--- config.mk ---
export PLATFORM = ihp-sg13g2
export DESIGN_NAME = status_bank
export DESIGN_NICKNAME = d
export VERILOG_FILES = /design/src/rtl/status_bank.sv
export SDC_FILE = /design/constraint.sdc
export NUM_CORES = 1
export LEC_CHECK = 0
export BUFFER_PORTS_ARGS = -buffer_cell sg13g2_buf_2
export CAP_MARGIN = 20
export CORE_ASPECT_RATIO = 0.5
export CORE_UTILIZATION = 55
export CTS_BUF_LIST = sg13g2_buf_8
export DETAILED_ROUTE_END_ITERATION = 8
export PLACE_DENSITY = 0.88
export SLEW_MARGIN = 10
export SYNTH_ARGS = -nofsm -noshare
export SYNTH_HDL_FRONTEND = slang
export SYNTH_SLANG_ARGS = --single-unit
--- constraint.sdc ---
create_clock -name clk -period 3.19 [get_ports clk]
set_input_delay 0.1595 -clock clk [delete_from_list [all_inputs] [get_ports clk]]
set_output_delay 0.1595 -clock clk [all_outputs]
set_load 0.1 [all_outputs]
--- src/rtl/status_bank.sv ---
// Game-board register file: holds N 4-bit digit cells, commits the adder result on enable release.
// Optional single-level undo is enabled by defining STATUS_BANK_UNDO_EN.
module status_bank #(
  parameter int unsigned         N           = 10,
  parameter logic [N*4-1:0]      INIT_STATUS = {N{4'd1}},
  parameter int unsigned         CNT_W       = 8
) (
  input  logic               clk,
  input  logic               rst,
  input  logic               enable,
  input  logic [3:0]         values,
  input  logic [3:0]         selected_index,
`ifdef STATUS_BANK_UNDO_EN
  input  logic               undo,
`endif
  output logic [N*4-1:0]     status,
  output logic               commit_ok,
  output logic               commit_err,
  output logic [CNT_W-1:0]   move_count,
  output logic               board_clear,
  output logic               busy
);

  typedef enum logic [1:0] {IDLE, ARMED, WRITE} state_t;

  localparam logic [4:0] N_L          = 5'(N);
  localparam logic       W_INIT_CLEAR = (INIT_STATUS == '0);

  state_t             r_state;
  logic [N*4-1:0]     r_status;
  logic [3:0]         r_val;
  logic [3:0]         r_idx;
  logic               r_ok;
  logic               r_err;
  logic [CNT_W-1:0]   r_cnt;
  logic               r_clear;

  logic               w_valid;
  logic               w_all_zero;
  logic [3:0]         w_prev;

`ifdef STATUS_BANK_UNDO_EN
  logic               r_undo_q;
  logic               r_undo_valid;
  logic [3:0]         r_u_idx;
  logic [3:0]         r_u_val;
  logic               w_undo_go;

  assign w_undo_go = (r_state == IDLE) && undo && !r_undo_q && r_undo_valid;
`endif

  // w_prev is the cell about to be overwritten, kept for undo
  always_comb begin
    w_valid    = ({1'b0, r_idx} < N_L) && (r_val <= 4'd9);
    w_all_zero = 1'b1;
    w_prev     = '0;
    for (int unsigned i = 0; i < N; i++) begin
      if (r_status[i*4 +: 4] != 4'd0) w_all_zero = 1'b0;
      if (r_idx == 4'(i))             w_prev     = r_status[i*4 +: 4];
    end
  end

  always_ff @(posedge clk or posedge rst) begin
    if (rst) begin
      r_state  <= IDLE;
      r_status <= INIT_STATUS;
      r_val    <= '0;
      r_idx    <= '0;
      r_ok     <= 1'b0;
      r_err    <= 1'b0;
      r_cnt    <= '0;
      r_clear  <= W_INIT_CLEAR;
`ifdef STATUS_BANK_UNDO_EN
      r_undo_q     <= 1'b0;
      r_undo_valid <= 1'b0;
      r_u_idx      <= '0;
      r_u_val      <= '0;
`endif
    end else begin
      r_ok    <= 1'b0;
      r_err   <= 1'b0;
      r_clear <= w_all_zero;
      case (r_state)
        IDLE: begin
          if (enable) r_state <= ARMED;
        end
        ARMED: begin
          if (!enable) begin
            r_val   <= values;
            r_idx   <= selected_index;
            r_state <= WRITE;
          end
        end
        WRITE: begin
          r_state <= IDLE;
          if (w_valid) begin
            for (int unsigned i = 0; i < N; i++) begin
              if (r_idx == 4'(i)) r_status[i*4 +: 4] <= r_val;
            end
            if (r_cnt != '1) r_cnt <= r_cnt + CNT_W'(1);
            r_ok <= 1'b1;
`ifdef STATUS_BANK_UNDO_EN
            r_u_idx      <= r_idx;
            r_u_val      <= w_prev;
            r_undo_valid <= 1'b1;
`endif
          end else begin
            r_err <= 1'b1;
          end
        end
        default: r_state <= IDLE;
      endcase
`ifdef STATUS_BANK_UNDO_EN
      r_undo_q <= undo;
      // Undo only fires from IDLE, so it never collides with a WRITE commit
      if (w_undo_go) begin
        for (int unsigned i = 0; i < N; i++) begin
          if (r_u_idx == 4'(i)) r_status[i*4 +: 4] <= r_u_val;
        end
        if (r_cnt != '0 && r_cnt != '1) r_cnt <= r_cnt - CNT_W'(1);
        r_undo_valid <= 1'b0;
        r_ok         <= 1'b1;
      end
`endif
    end
  end

  assign status      = r_status;
  assign commit_ok   = r_ok;
  assign commit_err  = r_err;
  assign move_count  = r_cnt;
  assign board_clear = r_clear;
  assign busy        = (r_state != IDLE);

endmodule

# [After elaboration in Yosys (flattened, before gate mapping)]
# Cells that the tools add are included.
[totals] regBits=61 input_bits=11
[op_classes] order_cmp=2 n_reduce_logical=27 eq_ne=14 mux=17 bitwise=1 addsub=1
[ops] op="4-bit nonzero test" n=10
[ops] op="3-bit AND reduction" n=11
[ops] op="4-bit by 3-bit == test with 1-bit output, second input constant" n=4
[ops] op="1-bit two-way mux" n=14
[ops] op="8-bit by 1-bit adder with 8-bit output, second input constant" n=1
[ops] op="4-bit by 2-bit == test with 1-bit output, second input constant" n=2
[ops] op="4-bit == test, second input constant" n=2
[ops] op="8-bit != test, second input constant" n=1
[ops] op="4-bit by 1-bit == test with 1-bit output, second input constant" n=1
[ops] op="4-bit <= comparator, second input constant" n=1
[ops] op="4-bit zero test" n=1
[ops] op="4-bit less-than comparator, second input constant" n=1
[ops] op="2-bit two-way mux" n=2
[ops] op="2-bit != test, second input constant" n=2
[ops] op="2-bit one-hot mux with 2 select lines" n=1
[ops] op="2-bit AND reduction" n=2
[ops] op="2-bit by 1-bit == test with 1-bit output, second input constant" n=1
[ops] op="2-bit == test, second input constant" n=1
[ops] op="2-bit zero test" n=1
[ops] op="2-bit nonzero test" n=1
[ops] op="1-bit logical AND" n=1
[ops] op="1-bit NOT" n=1

# [Depth between registers and ports, before layout]
# Gate-level depths: netlist of the first run.
[logic_depth] word_depth=11 depth_mapped=5 depth_no_buf=4

# [Worst setup path after synthesis of the first run]
# Ideal clock, no wire load.
[synth_timing] kind="register to register" start="register r_cnt[1] (netlist: move_count[1])" end="register r_cnt[6] (netlist: move_count[6])" setup_slack_ns=1.961 arrival_time_ns=1.105 t_required_ns=3.066 path_stages_with_launch=4 n_path_buf=0 path_cell_list="dfrbpq_1 and4_1 nand4_1 mux2_1"
[synth_between] elab_chain_cells=2 elab_cells_between_ends=3 classes_between="add/sub (1); eq/ne (1); reduce/logical (1)"
[synth_rtl] element="from (decl)" line="35" source="logic [CNT_W-1:0] r_cnt;"
[synth_rtl] element="from (signal assigned)" line="100" source="if (r_cnt != '1) r_cnt <= r_cnt + CNT_W'(1);"
[synth_rtl] element="branches (longest 2 deep; another with 8-bit by 1-bit adder with 8-bit output)"
# Parallel ways; which one is timed is not known.
# A chain may end at the register's enable or synchronous reset.

# [Worst setup path in the final report of the first run]
[layout_timing] start="register r_val[1]" end="register r_cnt[6] (netlist: move_count[6])"
[layout_between] elab_chain_cells=3
[layout_rtl] element="from (decl)" line="31" source="logic [3:0] r_val;"
[layout_rtl] element="from (signal assigned)" line="89" source="r_val <= values;"
[layout_rtl] element="4-bit <= comparator" line="54" source="w_valid = ({1'b0, r_idx} < N_L) && (r_val <= 4'd9);"
[layout_rtl] element="1-bit logical AND" line="54"
[layout_rtl] element="3-bit AND reduction (no source line)"
# No other way between the ends.

==> results of run 1 <==
-- per-stage QoR --
step	hold slack (ps)	instance area (um^2)
6_report	104.9	5694
5_1_grt	86.74	5694
4_1_cts	95.25	5694
3_5_place_dp	274.9	5276
3_3_place_gp	256.3	5276
2_1_floorplan	248.0	4659
-- placed cells by master, fill, tap and decap left out --
cell and n:
nor2_1 4, inv_1 17, nor4_1 10, dfrbpq_1 61, buf_8 17, xnor2_1 1, nor3_1 2, nand2b_1 1
nand3_1 2, o21ai_1 14, xor2_1 1, or2_1 1, buf_1 17, nand2_1 14, nor2b_1 6, and2_1 3
and4_1 2, nor2b_2 1, a21oi_1 1, mux2_1 41, and3_1 2, nand4_1 16, buf_2 62
-- kinds of logic (layout without fill, tap and decap cells) --
| kind of cell | Yosys count | after routing | share of synthesized area |
|---|---|---|---|
| AOI/OAI and AO/OA | 15 | 15 | 0.02921 |
| muxes | 41 | 41 | 0.1597 |
| xor gates and xnor gates | 2 | 2 | 0.006231 |
| and+or+nand+nor | 64 | 64 | 0.1324 |
| DFF | 61 | 61 | 0.6414 |
| buffers and inverters | 22 | 113 | 0.03115 |
-- routing by layer --
layer,GRT usage,part of all wire,vias to the layer above
Metal5,0,0,-
Metal4,0.002903,0.046,0
Metal1,-,-,962
Metal3,0.1180,0.41,71
Metal2,0.2131,0.54,919
-- sequential cells by signal (all words and copies together) (netlist names) --
register and cells:
r_val 4, board_clear 1, commit_err 1, commit_ok 1
status 40, move_count 8, r_state 2, r_idx 4
-- path summary, 6_finish.rpt --
kind / start / endpoint / slack [ps]
min in group asynchronous: rst / status[2]$_DFFE_PP0P_ / 230
setup / recovery: r_val[1]$_DFFE_PP0P_ / move_count[6]$_DFFE_PP0P_ / 1720
setup reg to reg: r_val[1]$_DFFE_PP0P_ / move_count[6]$_DFFE_PP0P_ / 1720
hold reg to reg: r_state[1]$_DFFE_PP0P_ / r_state[0]$_DFFE_PP0P_ / 280
max in group asynchronous: rst / status[26]$_DFFE_PP0P_ / 2200
hold / removal: enable / r_state[0]$_DFFE_PP0P_ / 100
-- critical path: stages, from the launching register on --
cell	delay, ps
dfrbpq_1	210
o21ai_1	260
buf_1	210
and3_1	140
buf_1	160
nand4_1	200
mux2_1	170
-- Yosys cell counts --
library cell / n
a21oi_1: 1
and2_1: 3
and3_1: 2
and4_1: 2
buf_1: 5
buf_2: 2
buf_4: 1
dfrbpq_1: 61
inv_1: 14
mux2_1: 41
nand2_1: 14
nand2b_1: 1
nand3_1: 2
nand4_1: 16
nor2_1: 4
nor2b_1: 6
nor2b_2: 1
nor3_1: 2
nor4_1: 10
o21ai_1: 14
or2_1: 1
xnor2_1: 1
xor2_1: 1
-- power breakdown --
group | internal [mW] | total, mW | switching, mW
Sequential | 1.28 | 1.38 | 0.102
Clock | 0.389 | 0.597 | 0.208
Combinational | 0.184 | 0.854 | 0.670
-- layout make-up --
| class | instances | share of cell area |
|---|---|---|
| sequential | 61 | 0.5249 |
| multi-input combinational | 122 | 0.2680 |
| timing repair buffer | 79 | 0.1205 |
| clock buffer | 17 | 0.07043 |
| inverter | 14 | 0.01338 |
| clock inverter | 3 | 0.002868 |
==> impl_metrics.yaml, run 1 <==
routing:
  dr_wl_metal3_mm: 3.796
  dr.first_iter.drc_count: 118
  wl_mm: 9.178
  drc: 0
  wl_metal4_um: 422
  dr_total_vias: 1952
  firstDrtPassIters: 4
  ant_nets: 0
  wl_metal2_mm: 4.960
  wl_per_cell_um: 31.01
  vias_per_cell: 6.595
clock_network:
  cts_sinks: 61
  cts_buffers: 17
  htreeDepth: 4
  clock_latency_ps: 220
  cts_tree: "done"
  cts.clk_slew.worst_paths_ps: 30
  cts_setup_buffers: 0
  cts-root-buf: "buf_8"
  ctsHoldBuffers: 0
  cts_resized: 0
  cts_buffer_depth: 2
synth:
  postSynthCellCount: 205
  synth_top_area_frac: 0.6414
  synth_cell_types: 23
  synth.yosys.seq_area_share: 0.6414
  syn_area_mm2: 0.004659
  syn_avg_cell_area_um2: 22.73
  synth_nets: 216
  ys_ff_latch: 61
  synth_warnings: 1
  synth_area_leaders: "dfrbpq_1 (64%), mux2_1 (16%), nand4_1 (3.7%)"
  synth_largest_area_cell: "dfrbpq_1"
grt:
  grt_util_all_layers: 0.08018
  grt_overflow: 0
  grt_max_degree: 17
  first_global_vias: 1999
  grt_pass1_wl_mm: 14.16
  antenna_found_initial: 0
power_and_ir_drop:
  ir_drop_uv: 2788
  p_per_area_mw_per_mm2: 497.0
  power_mw: 2.830
  leakage_nw: 178.7
cells_and_area:
  seq_area_mm2: 0.002988
  multiInputGateArea_mm2: 0.001526
  drive_above_1_share: 0.2703
  syn_to_final_growth_pct: 22.20
  nFillCells: 312
  finish.utilization: 0.7264
  antenna_cells: 0
  final_nets: 306
  layout.cells.non_filler: 296
worst_setup_path:
  arrival_ps: 1570
  required_ps: 3290
  r2r_cells: 6
  crit_fanout: 8
  worstSetupPathType: "register to register"
  crit_path_end_kind: "register"
  worstSetupStartpointType: "register"
timing:
  fmax_ghz: 0.6809
  slew_violations: 0
  final.period_utilization: 0.4604
  relSlewSlack: 0.8177
  finalSetupViolCount: 0
  finalSetupTns_ps: 0
  worstMarginPinSlew_ps: 457.2
  rsz0062_at_grt: "no"
  drv_fanout: 1
  fin_skew_ps: 7.220
  fin_crit_ps: 1469
  hold_viol: 0
  worst_slack_ps: 1721
floorplanning:
  die-area_mm2: 0.01653
  taps: 0
  die_w_um: 165.2
  core_area_mm2: 0.007838
  initial_core_util: 0.5944
  die_h_um: 100.1
  row_count: 16
  io_pins: 63
hold_path:
  min_path_cells: 2
  hp-class: "primary input to register"
run:
  max-cap-violations: 0
placement:
  pre_cts_slack_ps: 1765
  io_buffers: 62
  dp_cells: 276
  hpwl_mm: 6.809
  gp_congestion: 0.4919
run_status:
  outcome: "finished with violations"
  violations: "fanout limit"
Power figures use the tool's default switching activity.
==> inputs of run 2 (changes only) <==
CORE_UTILIZATION = 49   (was 55)
PLACE_DENSITY = 0.83   (was 0.88)
clock period = 1.2 ns   (was 3.19 ns; I/O delays follow)
==> run 2 against run 1 <==
The flow still finishes with violations (fanout limit). Maximum frequency grew 31%. Cell count grew 11%. Die area increased by 8.7%. Sequential share of layout area is 2.4 points lower. Sequential power increased to 2.6 times the previous value. Critical path depth is the same. Global-route usage shrank 0.69 points. Critical path type unchanged. Highest routed layer unchanged.
==> impl_metrics.yaml, run 2 (same netlist as run 1, synthesis figures left out) <==
floorplanning:
  taps: 0
  initial_core_util: 0.5282
  row_count: 17
  core_area_mm2: 0.008822
  die_h_um: 104.0
  die-area_mm2: 0.01797
  die_w_um: 172.9
  io_pins: 63
clock_network:
  htreeDepth: 4
  cts.clk_slew.worst_paths_ps: 30
  cts_buffers: 17
  cts_sinks: 61
  cts-root-buf: "buf_8"
  clock_latency_ps: 220
  cts_tree: "done"
  cts_buffer_depth: 2
worst_setup_path:
  crit_path_end_kind: "register"
  timing.rr.start: "r_val[2]$_DFFE_PP0P_"
  crit_fanout: 7
  worstSetupPathType: "register to register"
  required_ps: 1300
  arrival_ps: 1220
  ff2ff_setup_slack_ps: 80
  timing.rr.end: "status[26]$_DFFE_PP0P_"
  worstSetupStartpointType: "register"
  r2r_cells: 6
cells_and_area:
  final_nets: 327
  final_cell_mix: "buf_2 (66), dfrbpq_1 (57), mux2_1 (41)"
  syn_to_final_growth_pct: 28.27
  drive_above_1_share: 0.2827
  largest_reg_flops: 40
  mostFrequentLayoutCell: "buf_2"
  antenna_cells: 0
  nFillCells: 372
timing:
  hold_viol: 0
  drv_fanout: 1
  fin_crit_ps: 1119
  relSlewSlack: 0.9062
  finalSetupViolCount: 0
  fin_skew_ps: 6.953
  slew_violations: 0
  fmax_ghz: 0.8939
  finalHoldWorstSlack_ps: 30.17
  final.period_utilization: 0.9322
  worst_slack_ps: 81.33
  worstMarginPinSlew_ps: 235.1
grt:
  grt_overflow: 0
  first_global_vias: 2055
  grt_max_degree: 17
  grt_pass1_wl_mm: 14.59
  grt_util_all_layers: 0.07330
  antenna_found_initial: 0
placement:
  hpwl_mm: 7.010
  gp_congestion: 0.4831
  io_buffers: 62
  pre_cts_slack_ps: 79.87
routing:
  dr_wl_metal3_mm: 3.895
  wl_mm: 9.412
  ant_nets: 0
  vias_per_cell: 6.191
  dr_total_vias: 2037
  wl_metal4_um: 355
  firstDrtPassIters: 4
  wl_metal2_mm: 5.161
  drc: 0
  dr.first_iter.drc_count: 184
  wl_per_cell_um: 28.61
hold_path:
  min_path_cells: 2
  hp-start: "selected_index[0]"
  hold-path-endpoint: "r_idx[0]$_DFFE_PP0P_"
  hp-class: "primary input to register"
run_status:
  violations: "fanout limit"
  outcome: "finished with violations"
power_and_ir_drop:
  leakage_nw: 228.0
  p_per_area_mw_per_mm2: 1283
  ir_drop_uv: 9777
run:
  max-cap-violations: 0
-- run 2: cell types whose count changed in the layout (fill, tap and decap cells not counted) --
cell | before | now
and3_2 | 0 | 1
dlygate4sd3_1 | 0 | 1
dfrbpq_1 | 61 | 57
inv_2 | 0 | 1
dfrbpq_2 | 0 | 4
buf_8 | 17 | 19
buf_1 | 17 | 30
inv_1 | 17 | 28
and3_1 | 2 | 1
buf_2 | 62 | 66
buf_4 | 0 | 1
-- run 2: routing by layer --
metal,share of wire,vias to the layer above,global-route usage
Metal1,-,1020,-
Metal2,0.55,956,0.1969
Metal3,0.41,61,0.1087
Metal4,0.038,0,0
Metal5,0,-,0
-- run 2: metrics by stage --
step / setup TNS, ps / power, mW / util / instance area, um^2 / cells
floorplan: 0 / 5.443 / - / 4668 / 205
global placement: 0 / 5.941 / 0.6170 / 5443 / 292
detailed placement: 0 / 5.986 / 0.6170 / 5443 / 292
CTS: 0 / 7.685 / 0.6736 / 5942 / 325
global route: -99.87 / 7.924 / 0.6775 / 5977 / 329
finish: 0 / 7.670 / 0.6775 / 5977 / 329
-- run 2: worst max-delay path by stage --
| stage | to | slack (ps) | startpoint | cells past startpoint |
|---|---|---|---|---|
| floorplan | move_count[1]$_DFFE_PP0P_ | 80 | move_count[5]$_DFFE_PP0P_ | 4 |
| global placement | move_count[5]$_DFFE_PP0P_ | 140 | r_state[1]$_DFFE_PP0P_ | 5 |
| detailed placement | move_count[6]$_DFFE_PP0P_ | 80 | r_state[1]$_DFFE_PP0P_ | 4 |
| CTS | move_count[6]$_DFFE_PP0P_ | 60 | r_state[1]$_DFFE_PP0P_ | 4 |
| global route | status[36]$_DFFE_PP1P_ | -20 | r_val[2]$_DFFE_PP0P_ | 6 |
| finish | status[26]$_DFFE_PP0P_ | 80 | r_val[2]$_DFFE_PP0P_ | 6 |
-- run 2: worst max-delay path, stage by stage (launching register included) --
cell and delay (ps):
dfrbpq_1 170, o21ai_1 150, buf_2 160, buf_1 100, nand4_1 90, buf_1 160
mux2_1 160
-- run 2: layout make-up --
class / instances / area [um^2] / area share
Sequential cell: 61 / 2996 / 0.5012
Inverter: 14 / 78.02 / 0.01305
Clock inverter: 15 / 81.65 / 0.01366
Timing Repair Buffer: 100 / 894.5 / 0.1497
Clock buffer: 17 / 401.0 / 0.06709
Multi-Input combinational cell: 122 / 1526 / 0.2553
-- run 2: power breakdown --
part           switching (mW)  total [mW]  internal [mW]
clock network           0.619        1.68           1.07
registers               0.248        3.65           3.40
logic                    1.81        2.33          0.517
total                    2.68        7.67           4.99
-- run 2: repair_timing --
item | in CTS | in global routing
endpoints found under the setup margin | 0 | 12
endpoints found under the hold margin | 1 | 0
resized for setup | 0 | 3
hold buffers | 1 | 0
setup buffers | 0 | 4
==> inputs of run 3 (changes only) <==
GPL_ROUTABILITY_DRIVEN = 0   (was unset)
PLACE_DENSITY = 0.8   (was 0.83)
==> run 3 against run 2 <==
The run still ends with fanout limit unresolved. Critical endpoint is now status[39]$_DFFE_PP0P_. Sequential share of layout area rose by 0.45 points. Power is 0.39% lower. Setup slack lost 57 ps. Clock power about the same. First-iteration DRC count fell by 23%. Clock skew about the same.
==> impl_metrics.yaml, run 3 (same netlist as run 1, synthesis figures left out) <==
timing:
  final.period_utilization: 0.9795
  fin_crit_ps: 1175
  hold_viol: 0
  slew_violations: 0
  finalSetupViolCount: 0
  fin_skew_ps: 6.502
  fmax_ghz: 0.8508
  drv_fanout: 1
  worstMarginPinSlew_ps: 228.9
  relSlewSlack: 0.9087
worst_setup_path:
  crit_end: "status[39]$_DFFE_PP0P_"
  required_ps: 1300
  worstSetupStartpointType: "register"
  r2r_cells: 6
  crit_fanout: 8
  worstSetupPathType: "register to register"
  timing.rr.end: "status[39]$_DFFE_PP0P_"
  startpoint: "r_val[1]$_DFFE_PP0P_"
  ff2ff_setup_slack_ps: 20
  timing.rr.start: "r_val[1]$_DFFE_PP0P_"
  crit_path_end_kind: "register"
  arrival_ps: 1270
clock_network:
  cts_buffers: 17
  cts-root-buf: "buf_8"
  cts.clk_slew.worst_paths_ps: 30
  cts_sinks: 61
  cts_buffer_depth: 2
  cts_tree: "done"
  htreeDepth: 4
  clock_latency_ps: 220
cells_and_area:
  drive_above_1_share: 0.2791
  final_nets: 324
  multiInputGateArea_mm2: 0.001526
  largest_reg_flops: 40
  finish.utilization: 0.6715
  syn_to_final_growth_pct: 27.14
  layout.cells.non_filler: 326
  seq_area_mm2: 0.002996
  mostFrequentLayoutCell: "buf_2"
  nFillCells: 382
  final_cell_mix: "buf_2 (67), dfrbpq_1 (57), mux2_1 (41)"
  antenna_cells: 0
grt:
  antenna_found_initial: 0
  grt_use_metal3: 0.1089
  grt_max_degree: 17
  grt.busiest_layer: "Metal2"
  grt_pass1_wl_mm: 14.04
  grt_overflow: 0
  grt_util_all_layers: 0.07099
  grtUsagemetal4: 0.001816
  first_global_vias: 2021
  grtUsagemetal2: 0.1839
routing:
  ant_nets: 0
  wl_mm: 9.117
  vias_per_cell: 6.034
  dr_total_vias: 1967
  wl_per_cell_um: 27.97
  dr.first_iter.drc_count: 141
  drc: 0
  firstDrtPassIters: 4
hold_path:
  hp-class: "primary input to register"
  hp-start: "selected_index[1]"
power_and_ir_drop:
  p_per_area_mw_per_mm2: 1290
  p_int_mw: 4.979
  leakage_nw: 228.5
  p_clk_frac: 0.219
  ir_drop_uv: 10420
  switching_share: 0.3483
  seq_power_share: 0.478
  p_comb_frac: 0.302
  p_sw_mw: 2.661
floorplanning:
  initial_core_util: 0.5282
  row_count: 17
  die_w_um: 172.9
  taps: 0
  die_h_um: 104.0
  die-area_mm2: 0.01797
  io_pins: 63
  core_area_mm2: 0.008822
placement:
  io_buffers: 62
  dp_cells: 293
  hpwl_mm: 6.862
run:
  max-cap-violations: 0
run_status:
  outcome: "finished with violations"
  violations: "fanout limit"
==> run 3: cell count changes in the layout (fill, tap and decap cells not counted), sizes merged <==
cell / delta
buf: -3
==> run 3: worst max-delay path: stages (launching register included) <==
cell and delay (ps):
dfrbpq_1 170, o21ai_1 180, buf_1 150, buf_4 120, nand4_1 110, buf_1 160, mux2_1 160
==> run 3: how the worst min path moves through the flow <==
stage / to / depth (start not counted)
finish: r_idx[1]$_DFFE_PP0P_ / 2
detailed placement: r_state[0]$_DFFE_PP0P_ / 2
CTS: r_val[0]$_DFFE_PP0P_ / 2
floorplan: r_state[0]$_DFFE_PP0P_ / 1
global placement: r_state[0]$_DFFE_PP0P_ / 2
global route: r_val[0]$_DFFE_PP0P_ / 2
==> run 3: layout make-up <==
type,count,share of cell area
Sequential cell,61,0.5057
Inverter,14,0.01317
Clock buffer,17,0.06769
Multi-Input combinational cell,122,0.2576
Clock inverter,15,0.01378
Timing Repair Buffer,97,0.1421
==> run 3: metal layers <==
layer	routed length, um	share of wire
Metal2	4870	0.53
Metal3	3997	0.44
Metal4	250	0.027
Metal5	0	0
==> run 3: power groups by stage <==
stage,Clock [mW],Combinational (mW),Sequential (mW)
3_3_place_gp,0,2.29,3.66
2_1_floorplan,0,0.780,4.66
3_5_place_dp,0,2.31,3.68
4_1_cts,1.70,2.32,3.66
6_report,1.68,2.31,3.65
5_1_grt,1.79,2.40,3.71
==> run 3: per-stage QoR <==
step	instance area [um^2]	total power, mW	worst slack, ps	TNS (ps)	hold slack, ps
floorplan	4668	5.443	79.88	0	150.1
global placement	5421	5.951	126.5	0	224.9
detailed placement	5421	5.990	67.39	0	227.8
CTS	5920	7.672	61.59	0	20.14
global route	5924	7.894	-30.91	-73.35	8.800
finish	5924	7.640	24.62	0	26.21
==> run 3: timing repair <==
item / CTS / global route
setup buffers: 0 / 0
endpoints found under the setup margin: 0 / 3
hold buffers: 1 / 0
endpoints found under the hold margin: 1 / 0
gates resized for setup: 0 / 2
